This design was run with modified .lib files in place of the original ASAP7 PDK's. Gate delays, capacitances and power were changed (see the excerpt below), so these are not the results of the original ASAP7. The PDK's .lef, .gds and wire RC files are unchanged.

==> src/rtl/ntt_twiddle_sequencer.sv <==
// ntt_twiddle_sequencer
// Address and twiddle-index generator for a 256-point, 7-layer radix-2 NTT.
// Each layer issues 128 butterfly operations over a bf_valid/bf_ready
// handshake. The block presents (addr_a, addr_b = addr_a + len, tw_idx, layer)
// for the current butterfly, and last marks operation 896 of the transform.
//
// Configuration macro: NTT_SEQ_INV_EN
//   defined   : mode=1 selects inverse ordering (len = 2<<layer, k counts
//               down from TW_FIRST+126).
//   undefined : mode is ignored and only forward ordering
//               (len = 128>>layer, k counts up from TW_FIRST) exists.
module ntt_twiddle_sequencer #(
  parameter logic [7:0] TW_FIRST = 8'd1
) (
  input  logic       clk,
  input  logic       rst_n,
  input  logic       start,
  input  logic       mode,
  input  logic       abort,
  input  logic       bf_ready,
  output logic       bf_valid,
  output logic [7:0] addr_a,
  output logic [7:0] addr_b,
  output logic [7:0] tw_idx,
  output logic [2:0] layer,
  output logic       last,
  output logic       busy,
  output logic       done
);

  typedef enum logic [1:0] {
    S_IDLE = 2'd0,
    S_RUN  = 2'd1,
    S_DONE = 2'd2
  } state_e;

  localparam logic [2:0] LAST_LAYER       = 3'd6;
  localparam logic [6:0] LAST_OP_IN_LAYER = 7'd127;
  localparam logic [7:0] INV_K_OFFSET     = 8'd126;

  // FSM state
  state_e     state_q, state_d;

  // Position within the transform: layer, group start s, offset j within
  // the group, twiddle index k, and operation count within the layer.
  logic [2:0] layer_q, layer_d;
  logic [7:0] s_q, s_d;
  logic [7:0] j_q, j_d;
  logic [7:0] k_q, k_d;
  logic [6:0] cnt_q, cnt_d;

  // Registered outputs
  logic       bf_valid_q, bf_valid_d;
  logic [7:0] addr_a_q, addr_a_d;
  logic [7:0] addr_b_q, addr_b_d;
  logic [7:0] tw_idx_q, tw_idx_d;
  logic       last_q, last_d;
  logic       busy_q, busy_d;
  logic       done_q, done_d;

  // Combinational helpers
  logic [7:0] len_cur;
  logic [7:0] len_nxt;
  logic [7:0] k_next_grp;
  logic       clear;

  // Direction selects: inv_start is the direction being requested with
  // start, inv_run is the direction of the transform in progress.
  logic       inv_start;
  logic       inv_run;

`ifdef NTT_SEQ_INV_EN
  logic       mode_q, mode_d;
  assign inv_start = mode;
  assign inv_run   = mode_q;
`else
  // Forward-only build: direction is tied off so no inverse logic remains.
  logic       unused_mode;
  assign unused_mode = mode;
  assign inv_start   = 1'b0;
  assign inv_run     = 1'b0;
`endif

  // Butterfly span for a given layer and direction.
  function automatic logic [7:0] len_of(input logic [2:0] l, input logic inv);
    return inv ? (8'd2 << l) : (8'd128 >> l);
  endfunction

  // Next-state, next-position and next-output logic.
  // NOTE: every variable written here gets a default first, so no path can
  // leave one unassigned and infer a latch.
  always_comb begin
    state_d    = state_q;
    layer_d    = layer_q;
    s_d        = s_q;
    j_d        = j_q;
    k_d        = k_q;
    cnt_d      = cnt_q;
    bf_valid_d = bf_valid_q;
    addr_a_d   = addr_a_q;
    addr_b_d   = addr_b_q;
    tw_idx_d   = tw_idx_q;
    last_d     = last_q;
    busy_d     = busy_q;
    done_d     = 1'b0;
    clear      = 1'b0;
`ifdef NTT_SEQ_INV_EN
    mode_d     = mode_q;
`endif
    len_cur    = len_of(layer_q, inv_run);
    len_nxt    = len_cur;
    k_next_grp = inv_run ? (k_q - 8'd1) : (k_q + 8'd1);

    unique case (state_q)
      S_IDLE: begin
        if (start) begin
          state_d    = S_RUN;
`ifdef NTT_SEQ_INV_EN
          mode_d     = mode;
`endif
          layer_d    = 3'd0;
          s_d        = 8'd0;
          j_d        = 8'd0;
          cnt_d      = 7'd0;
          k_d        = inv_start ? (TW_FIRST + INV_K_OFFSET) : TW_FIRST;
          len_nxt    = len_of(3'd0, inv_start);
          // First operation is presented in the first RUN cycle.
          bf_valid_d = 1'b1;
          busy_d     = 1'b1;
          addr_a_d   = 8'd0;
          addr_b_d   = len_nxt;
          tw_idx_d   = k_d;
          last_d     = 1'b0;
        end
      end

      S_RUN: begin
        if (abort) begin
          // Cancel wins over a coincident handshake; no done pulse.
          state_d = S_IDLE;
          clear   = 1'b1;
        end else if (bf_ready) begin
          if (last_q) begin
            state_d = S_DONE;
            done_d  = 1'b1;
            clear   = 1'b1;
          end else begin
            cnt_d = cnt_q + 7'd1;
            if (cnt_q == LAST_OP_IN_LAYER) begin
              // Layer finished: move to the next layer, first group.
              layer_d = layer_q + 3'd1;
              s_d     = 8'd0;
              j_d     = 8'd0;
              k_d     = k_next_grp;
            end else if (j_q == (len_cur - 8'd1)) begin
              // Group finished: next group starts 2*len further on.
              s_d = s_q + {len_cur[6:0], 1'b0};
              j_d = 8'd0;
              k_d = k_next_grp;
            end else begin
              j_d = j_q + 8'd1;
            end
            len_nxt  = len_of(layer_d, inv_run);
            addr_a_d = s_d + j_d;
            addr_b_d = s_d + j_d + len_nxt;
            tw_idx_d = k_d;
            last_d   = (layer_d == LAST_LAYER) && (cnt_d == LAST_OP_IN_LAYER);
          end
        end
      end

      S_DONE: begin
        // Single-cycle completion state; start is ignored here.
        state_d = S_IDLE;
      end

      default: begin
        state_d = S_IDLE;
        clear   = 1'b1;
      end
    endcase

    // Leaving RUN returns every output and position counter to zero.
    if (clear) begin
      layer_d    = 3'd0;
      s_d        = 8'd0;
      j_d        = 8'd0;
      k_d        = 8'd0;
      cnt_d      = 7'd0;
      bf_valid_d = 1'b0;
      addr_a_d   = 8'd0;
      addr_b_d   = 8'd0;
      tw_idx_d   = 8'd0;
      last_d     = 1'b0;
      busy_d     = 1'b0;
    end
  end

  // State, position and output registers with asynchronous reset.
  // NOTE: sequential state uses non-blocking assignments so every register
  // samples the pre-edge values regardless of statement order.
  always_ff @(posedge clk or negedge rst_n) begin
    if (!rst_n) begin
      state_q    <= S_IDLE;
      layer_q    <= 3'd0;
      s_q        <= 8'd0;
      j_q        <= 8'd0;
      k_q        <= 8'd0;
      cnt_q      <= 7'd0;
      bf_valid_q <= 1'b0;
      addr_a_q   <= 8'd0;
      addr_b_q   <= 8'd0;
      tw_idx_q   <= 8'd0;
      last_q     <= 1'b0;
      busy_q     <= 1'b0;
      done_q     <= 1'b0;
    end else begin
      state_q    <= state_d;
      layer_q    <= layer_d;
      s_q        <= s_d;
      j_q        <= j_d;
      k_q        <= k_d;
      cnt_q      <= cnt_d;
      bf_valid_q <= bf_valid_d;
      addr_a_q   <= addr_a_d;
      addr_b_q   <= addr_b_d;
      tw_idx_q   <= tw_idx_d;
      last_q     <= last_d;
      busy_q     <= busy_d;
      done_q     <= done_d;
    end
  end

`ifdef NTT_SEQ_INV_EN
  // Direction latched with start for the whole transform.
  always_ff @(posedge clk or negedge rst_n) begin
    if (!rst_n) begin
      mode_q <= 1'b0;
    end else begin
      mode_q <= mode_d;
    end
  end
`endif

  assign bf_valid = bf_valid_q;
  assign addr_a   = addr_a_q;
  assign addr_b   = addr_b_q;
  assign tw_idx   = tw_idx_q;
  assign layer    = layer_q;
  assign last     = last_q;
  assign busy     = busy_q;
  assign done     = done_q;

endmodule

==> config.mk <==
export PLATFORM = asap7
export DESIGN_NAME = ntt_twiddle_sequencer
export DESIGN_NICKNAME = d
export VERILOG_FILES = /design/src/rtl/ntt_twiddle_sequencer.sv
export SDC_FILE = /design/constraint.sdc
export NUM_CORES = 1
export LEC_CHECK = 0
export BC_NLDM_LIB_FILES = /design/modified/asap7sc7p5t_AO_RVT_FF_nldm_211120.lib /design/modified/asap7sc7p5t_INVBUF_RVT_FF_nldm_220122.lib /design/modified/asap7sc7p5t_OA_RVT_FF_nldm_211120.lib /design/modified/asap7sc7p5t_SIMPLE_RVT_FF_nldm_211120.lib /design/modified/asap7sc7p5t_SEQ_RVT_FF_nldm_220123.lib
export BUFFER_PORTS_ARGS = -buffer_cell BUFx2_ASAP7_75t_R
export CAP_MARGIN = 25
export CELL_PAD_IN_SITES_DETAIL_PLACEMENT = 0
export CELL_PAD_IN_SITES_GLOBAL_PLACEMENT = 1
export CORE_MARGIN = 2
export CORE_UTILIZATION = 45
export CORNER = BC
export CTS_BUF_LIST = BUFx4_ASAP7_75t_R
export DETAILED_ROUTE_END_ITERATION = 8
export PLACE_DENSITY = 0.85
export REMOVE_ABC_BUFFERS = 1
export SETUP_SLACK_MARGIN = 5.0
export SLEW_MARGIN = 0
export SYNTH_ARGS = -nofsm -noshare
export SYNTH_HDL_FRONTEND = slang
export SYNTH_SLANG_ARGS = --single-unit
==> constraint.sdc <==
# times in ps, capacitances in fF
create_clock -name clk -period 690 [get_ports clk]
set_input_delay 69 -clock clk [delete_from_list [all_inputs] [get_ports clk]]
set_output_delay 69 -clock clk [all_outputs]
set_load 1 [all_outputs]
==> asap7_excerpts/config.mk <==
# Excerpt of asap7/config.mk
# The design's config.mk overrides what is set with ?=.
export DONT_USE_CELLS          = *x1p*_ASAP7* *xp*_ASAP7*
export DONT_USE_CELLS          += SDF* ICG*
export PLACE_DENSITY ?= 0.60
export MIN_ROUTING_LAYER       ?= M2
export MIN_CLK_ROUTING_LAYER   ?= M4
export MAX_ROUTING_LAYER       ?= M7
==> asap7_excerpts/tech.lef <==
# Excerpt of asap7/lef/asap7_tech_1x_201209.lef
LAYER M2
  TYPE ROUTING ;
  DIRECTION HORIZONTAL ;
  WIDTH 0.018 ;
  PITCH 0.045 0.036 ;
END M2
LAYER M3
  TYPE ROUTING ;
  DIRECTION VERTICAL ;
  PITCH 0.036 ;
  WIDTH 0.018 ;
END M3
LAYER M4
  TYPE ROUTING ;
  DIRECTION HORIZONTAL ;
  PITCH 0.048 ;
  WIDTH 0.024 ;
END M4
LAYER M5
  TYPE ROUTING ;
  DIRECTION VERTICAL ;
  PITCH 0.048 ;
  WIDTH 0.024 ;
END M5
LAYER M6
  TYPE ROUTING ;
  DIRECTION HORIZONTAL ;
  PITCH 0.064 ;
  WIDTH 0.032 ;
END M6
LAYER M7
  TYPE ROUTING ;
  DIRECTION VERTICAL ;
  PITCH 0.064 ;
  WIDTH 0.032 ;
  TYPE ROUTING ;
  DIRECTION VERTICAL ;
END M7
# Excerpt of asap7/lef/asap7sc7p5t_28_R_1x_220121a.lef
SITE asap7sc7p5t
  CLASS CORE ;
  SIZE 0.054 BY 0.270 ;
END asap7sc7p5t
==> asap7_excerpts/setRC.tcl <==
# Excerpt of asap7/setRC.tcl
# kohm/um and fF/um, for estimates until the routed wires are extracted.
set_layer_rc -layer M2 -resistance 4.62311E-02 -capacitance 1.84542E-01
set_layer_rc -layer M3 -resistance 3.63251E-02 -capacitance 1.53955E-01
set_layer_rc -layer M4 -resistance 2.03083E-02 -capacitance 1.89434E-01
set_layer_rc -layer M5 -resistance 1.93005E-02 -capacitance 1.71593E-01
set_layer_rc -layer M6 -resistance 1.18619E-02 -capacitance 1.76146E-01
set_layer_rc -layer M7 -resistance 1.25311E-02 -capacitance 1.47030E-01
set_wire_rc -signal -resistance 3.23151E-02 -capacitance 1.73323E-01
set_wire_rc -clock -resistance 5.13971E-02 -capacitance 1.44549E-01
==> asap7_excerpts/modified/cells.lib <==
/* Modified .lib (not the original ASAP7 values) */
/* An excerpt, not the whole library; the values are the modified ones that the flow read. Cells:
   for some kinds of gate, the type with the most instances after synthesis (run 1). Some cells of
   the worst setup path after synthesis (run 1) are included. Delay tables are given for some arcs
   of that path, cut to the rows and columns near its slews and loads. Of an arc's conditions, only
   those that set its delay on the path are kept. The other tables are samples, cut to their first
   index points. Units and nominal conditions, the same in each file, are given once. Other cells,
   attributes and tables are omitted. */
/* /design/modified/asap7sc7p5t_AO_RVT_FF_nldm_211120.lib (modified) */
library (asap7sc7p5t_AO_RVT_FF_nldm_211120) {
  delay_model : table_lookup;
  capacitive_load_unit (1,ff);
  leakage_power_unit : "1pW";
  time_unit : "1ps";
  voltage_unit : "1V";
  nom_voltage : 0.77;
  lu_table_template (delay_template_7x7_x1) {
    variable_1 : input_net_transition;
    variable_2 : total_output_net_capacitance;
  }
  power_lut_template (power_template_7x7_x1) {
    variable_1 : input_transition_time;
    variable_2 : total_output_net_capacitance;
  }
  cell (AO21x1_ASAP7_75t_R) {
    area : 0.08748;
    leakage_power () {
      value : 72.1733;
    }
    pin (Y) {
      direction : output;
      function : "(A1 * A2) + (B)";
      max_capacitance : 46.08;
      internal_power () {
        related_pin : "B";
        when : "(!A1 * !A2)";
        rise_power (power_template_7x7_x1) {
          index_1 ("5, 10");
          index_2 ("0.72, 1.44, 2.88");
          values ( \
            "0.1283, 0.134336, 0.13957", \
            "0.122139, 0.127106, 0.132524" \
          );
        }
      }
    }
    pin (A1) {
      direction : input;
      capacitance : 0.533207;
    }
    pin (A2) {
      direction : input;
      capacitance : 0.545389;
    }
    pin (B) {
      direction : input;
      capacitance : 0.545638;
    }
  }
  cell (AOI211x1_ASAP7_75t_R) {
    area : 0.17496;
    pin (Y) {
      direction : output;
      function : "(!A1 * !B * !C) + (!A2 * !B * !C)";
      max_capacitance : 46.08;
      timing () {
        related_pin : "C";
        timing_sense : negative_unate;
        timing_type : combinational;
        when : "(!A1 * A2 * !B)";
        cell_fall (delay_template_7x7_x1) {
          index_1 ("10, 20, 40");
          index_2 ("1.44, 2.88, 5.76, 11.52");
          values ( \
            "9.61723, 13.2062, 20.2872, 34.2021", \
            "12.2215, 16.4781, 23.6466, 37.479", \
            "15.68, 21.2835, 29.9692, 44.0805" \
          );
        }
      }
    }
    pin (A1) {
      direction : input;
      capacitance : 0.787562;
    }
    pin (A2) {
      direction : input;
      capacitance : 0.85742;
    }
    pin (B) {
      direction : input;
      capacitance : 0.838563;
    }
    pin (C) {
      direction : input;
      capacitance : 0.911325;
    }
  }
}
/* /design/modified/asap7sc7p5t_INVBUF_RVT_FF_nldm_220122.lib (modified) */
library (asap7sc7p5t_INVBUF_RVT_FF_nldm_211120) {
  lu_table_template (delay_template_7x7_x1) {
    variable_1 : input_net_transition;
    variable_2 : total_output_net_capacitance;
  }
  cell (BUFx2_ASAP7_75t_R) {
    area : 0.0729;
    leakage_power () {
      value : 62.6246;
    }
    pin (Y) {
      direction : output;
      function : "A";
      max_capacitance : 92.16;
    }
    pin (A) {
      direction : input;
      capacitance : 0.577042;
    }
  }
  cell (BUFx6f_ASAP7_75t_R) {
    area : 0.1458;
    pin (Y) {
      direction : output;
      function : "A";
      max_capacitance : 184.32;
      timing () {
        related_pin : "A";
        timing_sense : positive_unate;
        timing_type : combinational;
        cell_rise (delay_template_7x7_x1) {
          index_1 ("20, 40, 80, 160");
          index_2 ("5.76, 11.52");
          values ( \
            "24.8201, 29.0901", \
            "29.961, 34.3379", \
            "36.6895, 41.2126", \
            "45.0127, 49.7896" \
          );
        }
      }
    }
    pin (A) {
      direction : input;
      capacitance : 1.33316;
    }
  }
  cell (INVx1_ASAP7_75t_R) {
    area : 0.04374;
    leakage_power () {
      value : 16.6343;
    }
    pin (Y) {
      direction : output;
      function : "!A";
      max_capacitance : 46.08;
      timing () {
        related_pin : "A";
        timing_sense : negative_unate;
        timing_type : combinational;
        cell_rise (delay_template_7x7_x1) {
          index_1 ("10, 20, 40, 80, 160");
          index_2 ("0.72, 1.44, 2.88");
          values ( \
            "6.15016, 8.15834, 11.707", \
            "8.0783, 10.7458, 14.9491", \
            "10.7718, 14.3092, 19.9399", \
            "14.4781, 19.3349, 26.8407", \
            "19.8768, 26.3239, 36.3246" \
          );
        }
      }
    }
    pin (A) {
      direction : input;
      capacitance : 0.629019;
    }
  }
}
/* /design/modified/asap7sc7p5t_OA_RVT_FF_nldm_211120.lib (modified) */
library (asap7sc7p5t_OA_RVT_FF_nldm_211120) {
  lu_table_template (delay_template_7x7_x1) {
    variable_1 : input_net_transition;
    variable_2 : total_output_net_capacitance;
  }
  cell (OA21x2_ASAP7_75t_R) {
    area : 0.10206;
    leakage_power () {
      value : 66.3001;
    }
    pin (Y) {
      direction : output;
      function : "(A1 * B) + (A2 * B)";
      max_capacitance : 92.16;
    }
    pin (A1) {
      direction : input;
      capacitance : 0.556521;
    }
    pin (A2) {
      direction : input;
      capacitance : 0.583641;
    }
    pin (B) {
      direction : input;
      capacitance : 0.572689;
    }
  }
  cell (OAI21x1_ASAP7_75t_R) {
    area : 0.11664;
    pin (Y) {
      direction : output;
      function : "(!A1 * !A2) + (!B)";
      max_capacitance : 46.08;
      timing () {
        related_pin : "A2";
        timing_sense : negative_unate;
        timing_type : combinational;
        cell_fall (delay_template_7x7_x1) {
          index_1 ("10, 20");
          index_2 ("1.44, 2.88");
          values ( \
            "12.5032, 16.7456", \
            "14.7236, 19.3808" \
          );
        }
      }
    }
    pin (A1) {
      direction : input;
      capacitance : 1.11529;
    }
    pin (A2) {
      direction : input;
      capacitance : 0.971028;
    }
    pin (B) {
      direction : input;
      capacitance : 1.241;
    }
  }
}
/* /design/modified/asap7sc7p5t_SIMPLE_RVT_FF_nldm_211120.lib (modified) */
library (asap7sc7p5t_SIMPLE_RVT_FF_nldm_250407) {
  lu_table_template (delay_template_7x7) {
    variable_1 : input_net_transition;
    variable_2 : total_output_net_capacitance;
  }
  power_lut_template (power_template_7x7) {
    variable_1 : input_transition_time;
    variable_2 : total_output_net_capacitance;
  }
  cell (AND3x1_ASAP7_75t_R) {
    area : 0.08748;
    cell_leakage_power : 67.0616;
    leakage_power () {
      value : 67.0616;
    }
    pin (Y) {
      direction : output;
      function : "(A * B * C)";
      max_capacitance : 46.08;
    }
    pin (A) {
      direction : input;
      capacitance : 0.614123;
    }
    pin (B) {
      direction : input;
      capacitance : 0.5757;
    }
    pin (C) {
      direction : input;
      capacitance : 0.606692;
    }
  }
  cell (AND4x1_ASAP7_75t_R) {
    area : 0.10206;
    pin (Y) {
      direction : output;
      function : "(A * B * C * D)";
      max_capacitance : 46.08;
      timing () {
        related_pin : "D";
        timing_sense : positive_unate;
        timing_type : combinational;
        cell_rise (delay_template_7x7) {
          index_1 ("10, 20");
          index_2 ("1.44, 2.88, 5.76");
          values ( \
            "40.0352, 47.7728, 61.2101", \
            "41.6987, 49.4304, 62.8738" \
          );
        }
      }
    }
    pin (A) {
      direction : input;
      capacitance : 0.618135;
    }
    pin (B) {
      direction : input;
      capacitance : 0.577027;
    }
    pin (C) {
      direction : input;
      capacitance : 0.575384;
    }
    pin (D) {
      direction : input;
      capacitance : 0.592253;
    }
  }
  cell (FAx1_ASAP7_75t_R) {
    area : 0.20412;
    cell_leakage_power : 111.981;
    leakage_power () {
      value : 111.981;
    }
    pin (CON) {
      direction : output;
      function : "(!A * !B) + (!A * !CI) + (!B * !CI)";
      max_capacitance : 46.08;
    }
    pin (SN) {
      direction : output;
      function : "(A * B * !CI) + (A * !B * CI) + (!A * B * CI) + (!A * !B * !CI)";
      max_capacitance : 46.08;
    }
    pin (A) {
      direction : input;
      capacitance : 2.22718;
    }
    pin (B) {
      direction : input;
      capacitance : 2.44376;
    }
    pin (CI) {
      direction : input;
      capacitance : 1.79991;
    }
  }
  cell (MAJx2_ASAP7_75t_R) {
    area : 0.13122;
    pin (Y) {
      direction : output;
      function : "(A * B) + (A * C) + (B * C)";
      max_capacitance : 92.16;
      timing () {
        related_pin : "C";
        timing_sense : positive_unate;
        timing_type : combinational;
        when : "(A * !B)";
        cell_rise (delay_template_7x7) {
          index_1 ("20, 40, 80");
          index_2 ("1.44, 2.88");
          values ( \
            "32.073, 36.1917", \
            "36.7204, 40.9209", \
            "43.266, 47.6078" \
          );
        }
      }
    }
    pin (A) {
      direction : input;
      capacitance : 0.719497;
    }
    pin (B) {
      direction : input;
      capacitance : 1.36326;
    }
    pin (C) {
      direction : input;
      capacitance : 1.174;
    }
  }
  cell (NAND2x1_ASAP7_75t_R) {
    area : 0.08748;
    cell_leakage_power : 45.2741;
    leakage_power () {
      value : 45.2741;
    }
    pin (Y) {
      direction : output;
      function : "(!A) + (!B)";
      max_capacitance : 46.08;
      timing () {
        related_pin : "A";
        timing_sense : negative_unate;
        timing_type : combinational;
        cell_rise (delay_template_7x7) {
          index_1 ("5, 10");
          index_2 ("0.72, 1.44, 2.88");
          values ( \
            "8.60798, 10.8305, 15.1507", \
            "10.4273, 12.6631, 17.0127" \
          );
        }
      }
    }
    pin (A) {
      direction : input;
      capacitance : 1.26241;
    }
    pin (B) {
      direction : input;
      capacitance : 1.26424;
    }
  }
  cell (NOR2x1_ASAP7_75t_R) {
    area : 0.08748;
    cell_leakage_power : 31.1936;
    leakage_power () {
      value : 31.1936;
    }
    pin (Y) {
      direction : output;
      function : "(!A * !B)";
      max_capacitance : 46.08;
      timing () {
        related_pin : "A";
        timing_sense : negative_unate;
        timing_type : combinational;
        cell_rise (delay_template_7x7) {
          index_1 ("5, 10, 20");
          index_2 ("0.72, 1.44");
          values ( \
            "7.82545, 10.0042", \
            "9.23107, 11.4793", \
            "11.042, 13.7225" \
          );
        }
      }
    }
    pin (A) {
      direction : input;
      capacitance : 1.18749;
    }
    pin (B) {
      direction : input;
      capacitance : 1.20357;
    }
  }
  cell (OR2x2_ASAP7_75t_R) {
    area : 0.08748;
    pin (Y) {
      direction : output;
      function : "(A) + (B)";
      max_capacitance : 92.16;
      timing () {
        related_pin : "B";
        timing_sense : positive_unate;
        timing_type : combinational;
        cell_rise (delay_template_7x7) {
          index_1 ("5, 10, 20");
          index_2 ("1.44, 2.88, 5.76");
          values ( \
            "19.8791, 23.3338, 29.4201", \
            "22.1132, 25.5612, 31.6551", \
            "26.1944, 29.6384, 35.7356" \
          );
        }
      }
    }
    pin (A) {
      direction : input;
      capacitance : 0.637272;
    }
    pin (B) {
      direction : input;
      capacitance : 0.634967;
    }
  }
  cell (OR3x1_ASAP7_75t_R) {
    area : 0.08748;
    cell_leakage_power : 45.1402;
    leakage_power () {
      value : 45.1402;
    }
    pin (Y) {
      direction : output;
      function : "(A) + (B) + (C)";
      max_capacitance : 46.08;
    }
    pin (A) {
      direction : input;
      capacitance : 0.725601;
    }
    pin (B) {
      direction : input;
      capacitance : 0.680638;
    }
    pin (C) {
      direction : input;
      capacitance : 0.717357;
    }
  }
  cell (TIEHIx1_ASAP7_75t_R) {
    area : 0.04374;
    cell_leakage_power : 0.951331;
    leakage_power () {
      value : 0.951331;
    }
    pin (H) {
      direction : output;
      function : "1";
    }
  }
  cell (XNOR2x1_ASAP7_75t_R) {
    area : 0.17496;
    pin (Y) {
      direction : output;
      function : "(A * B) + (!A * !B)";
      max_capacitance : 46.08;
      timing () {
        related_pin : "B";
        timing_sense : positive_unate;
        timing_type : combinational;
        when : "A";
        cell_rise (delay_template_7x7) {
          index_1 ("10, 20");
          index_2 ("0.72, 1.44");
          values ( \
            "22.7188, 24.8668", \
            "25.2846, 27.4553" \
          );
        }
      }
    }
    pin (A) {
      direction : input;
      capacitance : 1.74847;
    }
    pin (B) {
      direction : input;
      capacitance : 1.76721;
    }
  }
  cell (XNOR2x2_ASAP7_75t_R) {
    area : 0.16038;
    cell_leakage_power : 87.9881;
    leakage_power () {
      value : 87.9881;
    }
    pin (Y) {
      direction : output;
      function : "(A * B) + (!A * !B)";
      max_capacitance : 92.16;
      internal_power () {
        related_pin : "B";
        rise_power (power_template_7x7) {
          index_1 ("5, 10, 20");
          index_2 ("1.44, 2.88");
          values ( \
            "1.34532, 1.36655", \
            "1.33247, 1.35243", \
            "1.32468, 1.34504" \
          );
        }
      }
    }
    pin (A) {
      direction : input;
      capacitance : 1.12553;
    }
    pin (B) {
      direction : input;
      capacitance : 1.05491;
    }
  }
}
/* /design/modified/asap7sc7p5t_SEQ_RVT_FF_nldm_220123.lib (modified) */
library (asap7sc7p5t_SEQ_RVT_FF_nldm_220123) {
  lu_table_template (delay_template_7x7) {
    variable_1 : input_net_transition;
    variable_2 : total_output_net_capacitance;
  }
  power_lut_template (passive_power_template_7x1) {
    variable_1 : input_transition_time;
  }
  cell (DFFASRHQNx1_ASAP7_75t_R) {
    area : 0.37908;
    leakage_power () {
      value : 114.403;
    }
    pin (QN) {
      direction : output;
      function : "IQN";
      max_capacitance : 46.08;
      timing () {
        related_pin : "CLK";
        timing_sense : non_unate;
        timing_type : rising_edge;
        cell_rise (delay_template_7x7) {
          index_1 ("5, 10");
          index_2 ("2.88, 5.76");
          values ( \
            "61.1231, 73.8981", \
            "63.1401, 75.9124" \
          );
        }
      }
    }
    pin (CLK) {
      direction : input;
      capacitance : 0.533341;
      internal_power () {
        when : "(!D * !RESETN * !SETN * !QN)";
        rise_power (passive_power_template_7x1) {
          index_1 ("5, 10, 20");
          values ( \
            "0.418125, 0.412075, 0.406215" \
          );
        }
      }
    }
    pin (D) {
      direction : input;
      capacitance : 0.660835;
    }
    pin (RESETN) {
      direction : input;
      capacitance : 0.851084;
    }
    pin (SETN) {
      direction : input;
      capacitance : 1.23433;
    }
    ff (IQN,IQNN) {
      clear : "!SETN";
      clocked_on : "CLK";
      next_state : "!D";
      preset : "!RESETN";
    }
  }
}
# results with the modified .lib
======== Yosys cells after proc, flatten, opt, wreduce, memory -nomap -nowiden ========
Cells that the tools add are included.
Widths: inputs -> output; s select.
storage, ports and cells
  register bits ........................... 55
  bits of input ports ..................... 6
  word-level logic and storage cells ...... 125
cells by class
  $add $sub $neg .......................... 8
  eq/ne operators ......................... 14
  shifts and indexed selects .............. 2
  muxes and demuxes ....................... 79
  reduce and logical (&&, ||, !) cells .... 11
operators with widths
  cell                 count
  $mux 8               37
  $pmux 8 s2           5
  $mux 7               5
  $mux 3               10
  $add 8x8->8          3
  $ne 3x3->1 const B   6
  $add 8x1->8 const B  2
  $shr 8x3->8 const A  2
  $eq 7x7->1 const B   2
  $pmux 7 s2           1
  $mux 1               13
  $eq 8x8->1           1
  $mux 2               4
  $sub 8x1->8 const B  1
  $add 7x1->7 const B  1
  $ne 7x7->1 const B   1
  $pmux 3 s2           1
  $reduce_and 6->1     1
  $reduce_and 5->1     1
  $pmux 1 s2           2
  $pmux 2 s2           1
  $reduce_and 4->1     1
  $reduce_bool 2->1    2
  $add 3x1->3 const B  1
  other kinds (10)     10

======== Depth between registers and ports, before layout ========
Gate-level depths: netlist (run 1).
  depth after elaboration ................. 16
  mapped depth ............................ 22
  gate-level depth less buffers ........... 20

======== Least setup slack after synthesis (run 1) ========
No wires, ideal clock.
  path kind ............................... register -> register
  start ................................... reg layer_q[1] (netlist: layer[1])
  end ..................................... reg addr_b_q[7] (netlist: addr_b[7])
  arrival ................................. 747.8 ps
  required time ........................... 670.3 ps
  slack ................................... -77.6 ps
  cell stages (with the launch flop) ...... 22
  cells stage by stage .................... DFFASRHQNx1 BUFx6f OR2x2 AND4x1 AOI211x1 OR3x2 BUFx6f OR4x1 XNOR2x2 AND2x2 FAx1 INVx1 FAx1 OR5x1 INVx1 AO21x1 OAI21x1 MAJx2 OAI21x1 MAJx2 XNOR2x1 AO221x1
between the ends
  cells in the longest elaborated chain, start to end .. 16
  elaborated cells on any way between the ends .. 30
ends and longest elaborated chain
  what                      line  text
  start: declaration        46    logic [2:0] layer_q, layer_d;
  start signal: assignment  219   layer_q <= layer_d;
  $shr 8x3->8               86    return inv ? (8'd2 << l) : (8'd128 >> l);
  $sub 8x1->8               155   end else if (j_q == (len_cur - 8'd1)) begin
  $eq 8x8->1                155
  $mux 8                    155
  $mux 8                    149   if (cnt_q == LAST_OP_IN_LAYER) begin
  $mux 8                    143   if (last_q) begin
  $mux 8                    142   end else if (bf_ready) begin
  $mux 8                    138   if (abort) begin
  $mux 8                    114   unique case (state_q)
  $add 8x8->8               165   addr_b_d = s_d + j_d + len_nxt;
  $add 8x8->8 *             165
  $mux 8 *                  143
  $mux 8 *                  142
  $mux 8 *                  138
  $pmux 8 s2 *              114
  $mux 8 *                  184   if (clear) begin
  end signal: assignment    226   addr_b_q <= addr_b_d;
  end: declaration          55    logic [7:0] addr_b_q, addr_b_d;
Every way passes the cells marked *; elsewhere a longest branch is shown, timed or not. The select of a mux whose other input is x is not followed.
A chain may end at the register's enable or synchronous reset.

======== Worst setup path in the final report (run 1) ========
Same ends and word-level chain as after synthesis.

======== Cells and area after synthesis (run 1), for the excerpt's cell types ========
instances and area
  library cell      count  area (µm²)
  DFFASRHQNx1       55     20.849
  INVx1             55     2.406
  AO21x1            32     2.799
  BUFx2             29     2.114
  XNOR2x2           23     3.689
  OR3x1             23     2.012
  AND3x1            17     1.487
  NOR2x1            17     1.487
  OA21x2            15     1.531
  OAI21x1           14     1.633
  AND4x1            14     1.429
  NAND2x1           14     1.225
  OR2x2             14     1.225
  FAx1              7      1.429
  XNOR2x1           5      0.875
  MAJx2             5      0.656
  BUFx6f            3      0.437
  AOI211x1          2      0.350
  TIEHIx1           1      0.044
  other types (19)  95     12.218
  total             440    59.895

======== Worst setup path after synthesis (run 1), arc by arc ========
No wires, ideal clock.
start of the path
  path kind ............................... register -> register
  launch clock arrival .................... 0.0 ps
arc by arc
  library cell  timing arc  edges         slew at the input (ps)  fanout  load (fF)  cell delay (ps)
  DFFASRHQNx1   CLK to QN   rise to rise  0.0                     3       3.63       62.4
  BUFx6f        A to Y      rise to rise  41.8                    10      7.20       31.4
  OR2x2         B to Y      rise to rise  16.9                    2       1.30       24.6
  AND4x1        D to Y      rise to rise  11.8                    2       1.72       41.9
  AOI211x1      C to Y      rise to fall  26.7                    5       4.12       21.4
  OR3x2         C to Y      fall to fall  48.4                    5       3.59       51.6
  BUFx6f        A to Y      fall to fall  23.9                    10      8.49       29.6
  OR4x1         D to Y      fall to fall  16.2                    1       0.95       41.4
  XNOR2x2       B to Y      fall to rise  16.8                    2       0.95       33.9
  AND2x2        B to Y      rise to rise  11.2                    1       2.23       28.3
  FAx1          A to CON    rise to fall  17.7                    2       1.20       25.3
  INVx1         A to Y      fall to rise  42.4                    1       1.80       16.0
  FAx1          CI to SN    rise to fall  19.6                    4       3.17       97.7
  OR5x1         D to Y      fall to fall  80.7                    1       0.63       58.6
  INVx1         A to Y      fall to rise  17.2                    1       0.55       6.9
  AO21x1        A2 to Y     rise to rise  8.0                     2       2.09       18.0
  OAI21x1       A2 to Y     rise to fall  16.4                    2       1.94       15.5
  MAJx2         A to Y      fall to fall  23.4                    2       2.10       40.2
  OAI21x1       A2 to Y     fall to rise  17.0                    2       2.87       23.3
  MAJx2         C to Y      rise to rise  34.0                    1       1.75       36.2
  XNOR2x1       B to Y      rise to rise  16.4                    1       0.46       23.6
  AO221x1       B2 to Y     rise to rise  20.3                    1       0.66       20.0
end of the path
  arrival ................................. 747.8 ps
  required time ........................... 670.3 ps
  slack ................................... -77.6 ps

# results with the modified .lib
==> results of run 1 <==
stage by stage:
step	cell area (µm²)	std cells	total power, mW	utilization
2_1_floorplan	59.33	458	0.1540	-
3_3_place_gp	67.59	613	0.1742	0.5207
3_5_place_dp	67.59	613	0.1751	0.5207
4_1_cts	68.89	626	0.2438	0.5307
5_1_grt	69.40	631	0.2512	0.5346
6_report	69.40	631	0.2426	0.5346
per-layer routing:
layer	routed length (µm)	GRT usage	vias up
M7	0	0	-
M6	0	0	0
M5	33	0.01549	0
M4	93	0.01032	36
M3	667	0.1376	237
M2	448	0.1369	2453
M1	-	-	1643
logic make-up (layout without fill, tap and decap cells):
group	Yosys count	after routing	share of synthesized area
simple gates	131	131	0.2055
compound gates	115	115	0.2269
buf+inv	91	144	0.08909
flops	55	55	0.3481
xor+xnor	35	35	0.09494
fa+ha+maj	12	12	0.03481
other cells	1	55	0.0007303
synthesized netlist by cell type (all sizes together) (14+ instances only):
master and count:
AO22 15, AND3 19, OA21 15, DFFASRHQN 55
BUF 36, INV 55, OR3 24, OR2 14
OAI21 14, AND2 16, AO21 32, AND4 14
NAND2 14, XNOR2 28, NOR2 17
final cells by class:
type                            instances  area [µm²]  share of cell area
Clock buffer                            6      0.6124            0.008824
Clock inverter                          2      0.1604            0.002311
Inverter                               55       2.420             0.03487
Multi-Input combinational cell        293       33.72              0.4859
Sequential cell                        55       20.85              0.3004
Tap cell                               84       2.449             0.03529
Tie cell                               55       2.406             0.03466
Timing Repair Buffer                   81       6.780             0.09769
state kept, by name, indices dropped and copies added (netlist names):
register  cells
busy          1
last          1
layer         3
s_q           8
done          1
state_q       2
cnt_q         7
j_q           8
tw_idx        8
addr_a        8
addr_b        8
worst paths after layout:
kind                           from          to  slack [ps]  cells after the start
max reg2reg                layer[1]   addr_b[7]         -35                     22
min                        bf_ready  state_q[1]          19                      2
max in group asynchronous     rst_n      s_q[3]         600                      2
min reg2reg                cnt_q[5]    cnt_q[5]          52                      1
min in group asynchronous     rst_n  state_q[1]          39                      2
max                        layer[1]   addr_b[7]         -35                     22
power groups by stage:
stage | Sequential [mW] | Combinational, mW | Clock [mW]
after floorplan | 0.107 | 0.0472 | 0
after global placement | 0.106 | 0.0680 | 0
after detailed placement | 0.106 | 0.0687 | 0
after CTS | 0.103 | 0.0688 | 0.0716
after global routing | 0.104 | 0.0723 | 0.0751
final | 0.103 | 0.0690 | 0.0703
timing repair:
action	CTS	global route
pin swaps	3	1
endpoints found under the setup margin	4	4
setup buffers	5	5
resized for setup	2	2
==> results.md, run 1 <==
- RSZ-0062 raised after global routing: yes
- Synthesized flop and latch total: 55
- Crit Path Max Fanout: 4
- Maximum number of pins on one net before global-route repair: 56
- Sequential Power Share: 0.426
- Worst slack, placed: -47.36 ps
- Crit path largest cell delay: 76 ps
- Slew HR: 0.3898
- Vias in the first global route: 4,063
- I/O pins: 37
- WP data arrival: 775 ps
- First-pass GRT wire length: 2.024 mm
- Max clock buf depth: 2
- Tcrit/Tclk final: 1.050
- Die width: 15.54 µm
- Cts hold-fix bufs: 0
- Worst vdd ir: 1685 µV
- Drt drc: 0
- Sw Share: 0.3384
- Worst skew pair latency: 70 ps
- Htree depth: 2
- Filler cells: 707
- Mapped Cells: 440
- MaxCap Viol Count: 0
- Nets: 559
- First drt pass iteration count: 4
- Syn-to-layout area delta: 15.87%
- Final WS setup: -34.54 ps
- Wire per inst: 1.971 µm
- Most frequent cells in the layout: DFFASRHQNx1 (55), TIEHIx1 (55), INVx1 (54)
- Cell class contributing the biggest share of worst-path delay: simple AND/OR/NAND/NOR gates
- TNS Setup: -52.38 ps
- Failing checks: setup timing
- Total gr overflow: 0
- First DRT Iteration DRCs: 118
- Post-synth top area cell: DFFASRHQNx1
- Hpwl dp: 944.6 µm
- Rows: 42
- FMAX: 1380 MHz
- GRT Total Usage: 0.06250
- # clock sinks: 55
- Via-per-instance ratio: 6.924
- Crit start category: flip-flop
- Period minus WS final: 724.5 ps
- Cell variety after synth: 38
- P_sw: 0.08210 mW
- RD Place Congestion: 0.6098
- Post-Route WL: 1.244 mm
- Leakage: 29.02 nW
- Diode count: 0
- Worst-path clk slew: 36 ps
- Hold slack: 18.52 ps
- Clock skew: 6.243 ps
- Synth Area per Inst: 0.1361 µm²
- PD cells: 3496 nW/µm²
- Initial Util: 0.4614
- Top cell type's share of synthesized area: 0.3481
- Count of final max-slew check failures: 0
- Seq/Total Area, Yosys: 0.3481
- Netlist Area Pre-Place: 59.90 µm²
- Final setup viols: 3
- Asr flop ratio synth: 1.000
- CTS buffer count: 5
- Die area: 241.4 µm²
- WP buf/inv: 4
- Worst Tran Pin Value: 195.3 ps
- Height of the chip: 15.54 µm
- Clock power share: 0.290
- Antenna Violating Nets Remaining: 0
- Crit-path cells: BUFx3 > XNOR2x1 > OR3x1 > AO221x1 > OR3x2 > OR4x1 > XNOR2x2 > AND2x4 > FAx1 > INVx1 > FAx1 > BUFx3 > INVx2 > AND4x1 > AO21x1 > AO21x1 > OAI21x1 > MAJx2 > OAI21x1 > MAJx2 > XNOR2x1 > AO221x1
- Internal power: 0.1605 mW
- Status: complete, but fails checks
- Ys flop type: DFFASRHQNx1
- Root buf cell: BUFx4
- Min-delay worst type: input pin to flip-flop
- Setup crit end kind: flip-flop
- Share of cells above drive strength 1: 0.3309
- Synth area leaders: DFFASRHQNx1 (35%), XNOR2x2 (6.2%), AO21x1 (4.7%)
- CP required: 740 ps
- Syn. warnings: 1
- Core Region: 129.8 µm²
- Crit Path Category: flip-flop to flip-flop
- CTS tree: done
- Port bufs: 35
- Gate power share: 0.284
- Vias: 4,369
- Slowest-stage cell, CP: DFFASRHQNx1
- Final Hold Viols: 0
Note: power is estimated with default switching activity, not from simulation.
==> inputs of run 2 (changes only) <==
- CELL_PAD_IN_SITES_DETAIL_PLACEMENT: 0 -> not set
- CELL_PAD_IN_SITES_GLOBAL_PLACEMENT: 1 -> not set
- CORE_UTILIZATION: 45 -> 56
# results with the modified .lib
==> results.md, run 2 (same netlist as run 1, synthesis figures left out) <==
- Status: complete, but fails checks
- Failing checks: setup timing
- CTS tree: done
- Crit start category: flip-flop
- Hpwl dp: 916.2 µm
- Antenna Violating Nets Remaining: 0
- Drt drc: 0
- CP required: 741 ps
- Setup crit start: layer[1]
- Min-delay worst type: input pin to flip-flop
- Share of cells above drive strength 1: 0.3247
- First-pass GRT wire length: 1.949 mm
- CTS buffer count: 5
- FF/Latch Area: 20.85 µm²
- Placed cell count: 603
- RSZ-0062 raised after global routing: yes
- RD Place Congestion: 0.6183
- Die width: 14.34 µm
- Reg2reg start: layer[1]
- Final WS setup: -46.12 ps
- End of the critical path: addr_b[7]
- Worst Tran Pin Value: 196.3 ps
- First drt pass iteration count: 4
- Vias in the first global route: 3,979
- Worst skew pair latency: 70 ps
- Clock skew: 6.371 ps
- Core Region: 102.5 µm²
- Top Metal Used: M5
- Final core utilization: 0.6716
- Final setup viols: 3
- Clock power share: 0.291
- Design area: 68.83 µm²
- R2r endpoint: addr_b[7]
- M4 wire length: 115 µm
- Sw Share: 0.3495
- Nets: 554
- Power, Total: 0.2401 mW
- Syn-to-layout area delta: 14.92%
- FMAX: 1358 MHz
- TNS Setup: -61.29 ps
- Post-Route WL: 1.219 mm
- Leakage: 28.39 nW
- Crit Path Max Fanout: 6
- FF-to-FF setup slack: -46 ps
- Crit Path Category: flip-flop to flip-flop
- Htree depth: 2
- Area of placed instances: 67.24 µm²
- Total gr overflow: 0
- Gate power share: 0.278
- Initial Util: 0.5844
- Filler cells: 485
- Via-per-instance ratio: 7.214
- Maximum number of pins on one net before global-route repair: 56
- Root buf cell: BUFx4
- Most frequent cells in the layout: INVx1 (55), DFFASRHQNx1 (55), TIEHIx1 (55)
- Cts hold-fix bufs: 0
- First DRT Iteration DRCs: 124
- Die area: 205.7 µm²
- Slew HR: 0.3866
- PD cells: 3489 nW/µm²
- R2R cell count: 21
- Sequential Power Share: 0.431
- Post-route M2 wirelength: 428 µm
- Multi-input gate area: 33.78 µm²
- Final Hold Viols: 0
- Max clock buf depth: 2
- Wire per inst: 1.979 µm
- Internal power: 0.1562 mW
- Period minus WS final: 736.1 ps
- # clock sinks: 55
- Height of the chip: 14.34 µm
- Worst vdd ir: 1644 µV
- P_sw: 0.08394 mW
- Diode count: 0
- Setup crit end kind: flip-flop
- Layout Cells excl Fill: 616
- WP data arrival: 787 ps
- Port bufs: 35
- GRT Total Usage: 0.06963
- I/O pins: 37
- MaxCap Viol Count: 0
- Vias: 4,444
- Rows: 37
- Count of final max-slew check failures: 0
- Tcrit/Tclk final: 1.067
- M3 routed WL: 643 µm
- Worst-path clk slew: 34 ps
run 2: timing repair:
| item | in CTS | in global routing |
|---|---|---|
| pin swaps | 2 | 4 |
| gates cloned | 0 | 0 |
| setup buffers | 4 | 1 |
| endpoints found under the setup margin | 3 | 4 |
| gates resized for setup | 3 | 0 |
run 2: power groups by stage:
stage	combinational, mW	clock [mW]	sequential, mW
2_1_floorplan	0.0472	0	0.107
3_3_place_gp	0.0654	0	0.106
3_5_place_dp	0.0664	0	0.106
4_1_cts	0.0666	0.0704	0.103
5_1_grt	0.0698	0.0739	0.104
6_report	0.0667	0.0700	0.104
run 2: per-layer routing:
layer,up-vias,GRT usage
M5,0,0.01638
M2,2455,0.1534
M7,-,0
M3,317,0.1525
M4,38,0.01319
M1,1634,-
M6,0,0
run 2: worst min-delay path by stage:
stage                  start        end  slack, ps  cells after the start
CTS                 bf_ready       done         21                      2
detailed placement  cnt_q[5]   cnt_q[5]         51                      1
finish              bf_ready       done         23                      2
floorplan              rst_n  addr_a[0]         47                      0
global placement    cnt_q[5]   cnt_q[5]         50                      1
global route        bf_ready       done         18                      2
run 2: per-stage QoR:
stage / hold WS (ps) / worst slack [ps]
floorplan: 46.69 / -120.1
global route: 18.00 / -67.36
CTS: 21.49 / -39.59
finish: 22.52 / -46.12
detailed placement: 51.25 / -39.09
global placement: 50.49 / -24.94
run 2: critical path: stages (launching register included):
cell and delay [ps]:
DFFASRHQNx1 87, BUFx3 38, NOR2x2 11, AND4x1 42, AOI211x1 16, OR3x2 43
OR4x1 44, XNOR2x2 33, AND2x4 26, FAx1 33, INVx1 15, FAx1 81
INVx1 19, AND4x1 37, AO21x1 14, AO21x1 15, OAI21x1 14, MAJx2 39
OAI21x1 24, MAJx2 38, XNOR2x1 26, AO221x1 21
run 2: layout make-up:
type	count	share of cell area
multi-input combinational	293	0.4908
sequential	55	0.3029
timing repair buffer	76	0.09087
inverter	55	0.03495
tie	55	0.03495
tap	74	0.03135
clock buffer	5	0.007414
clock inverter	3	0.006778
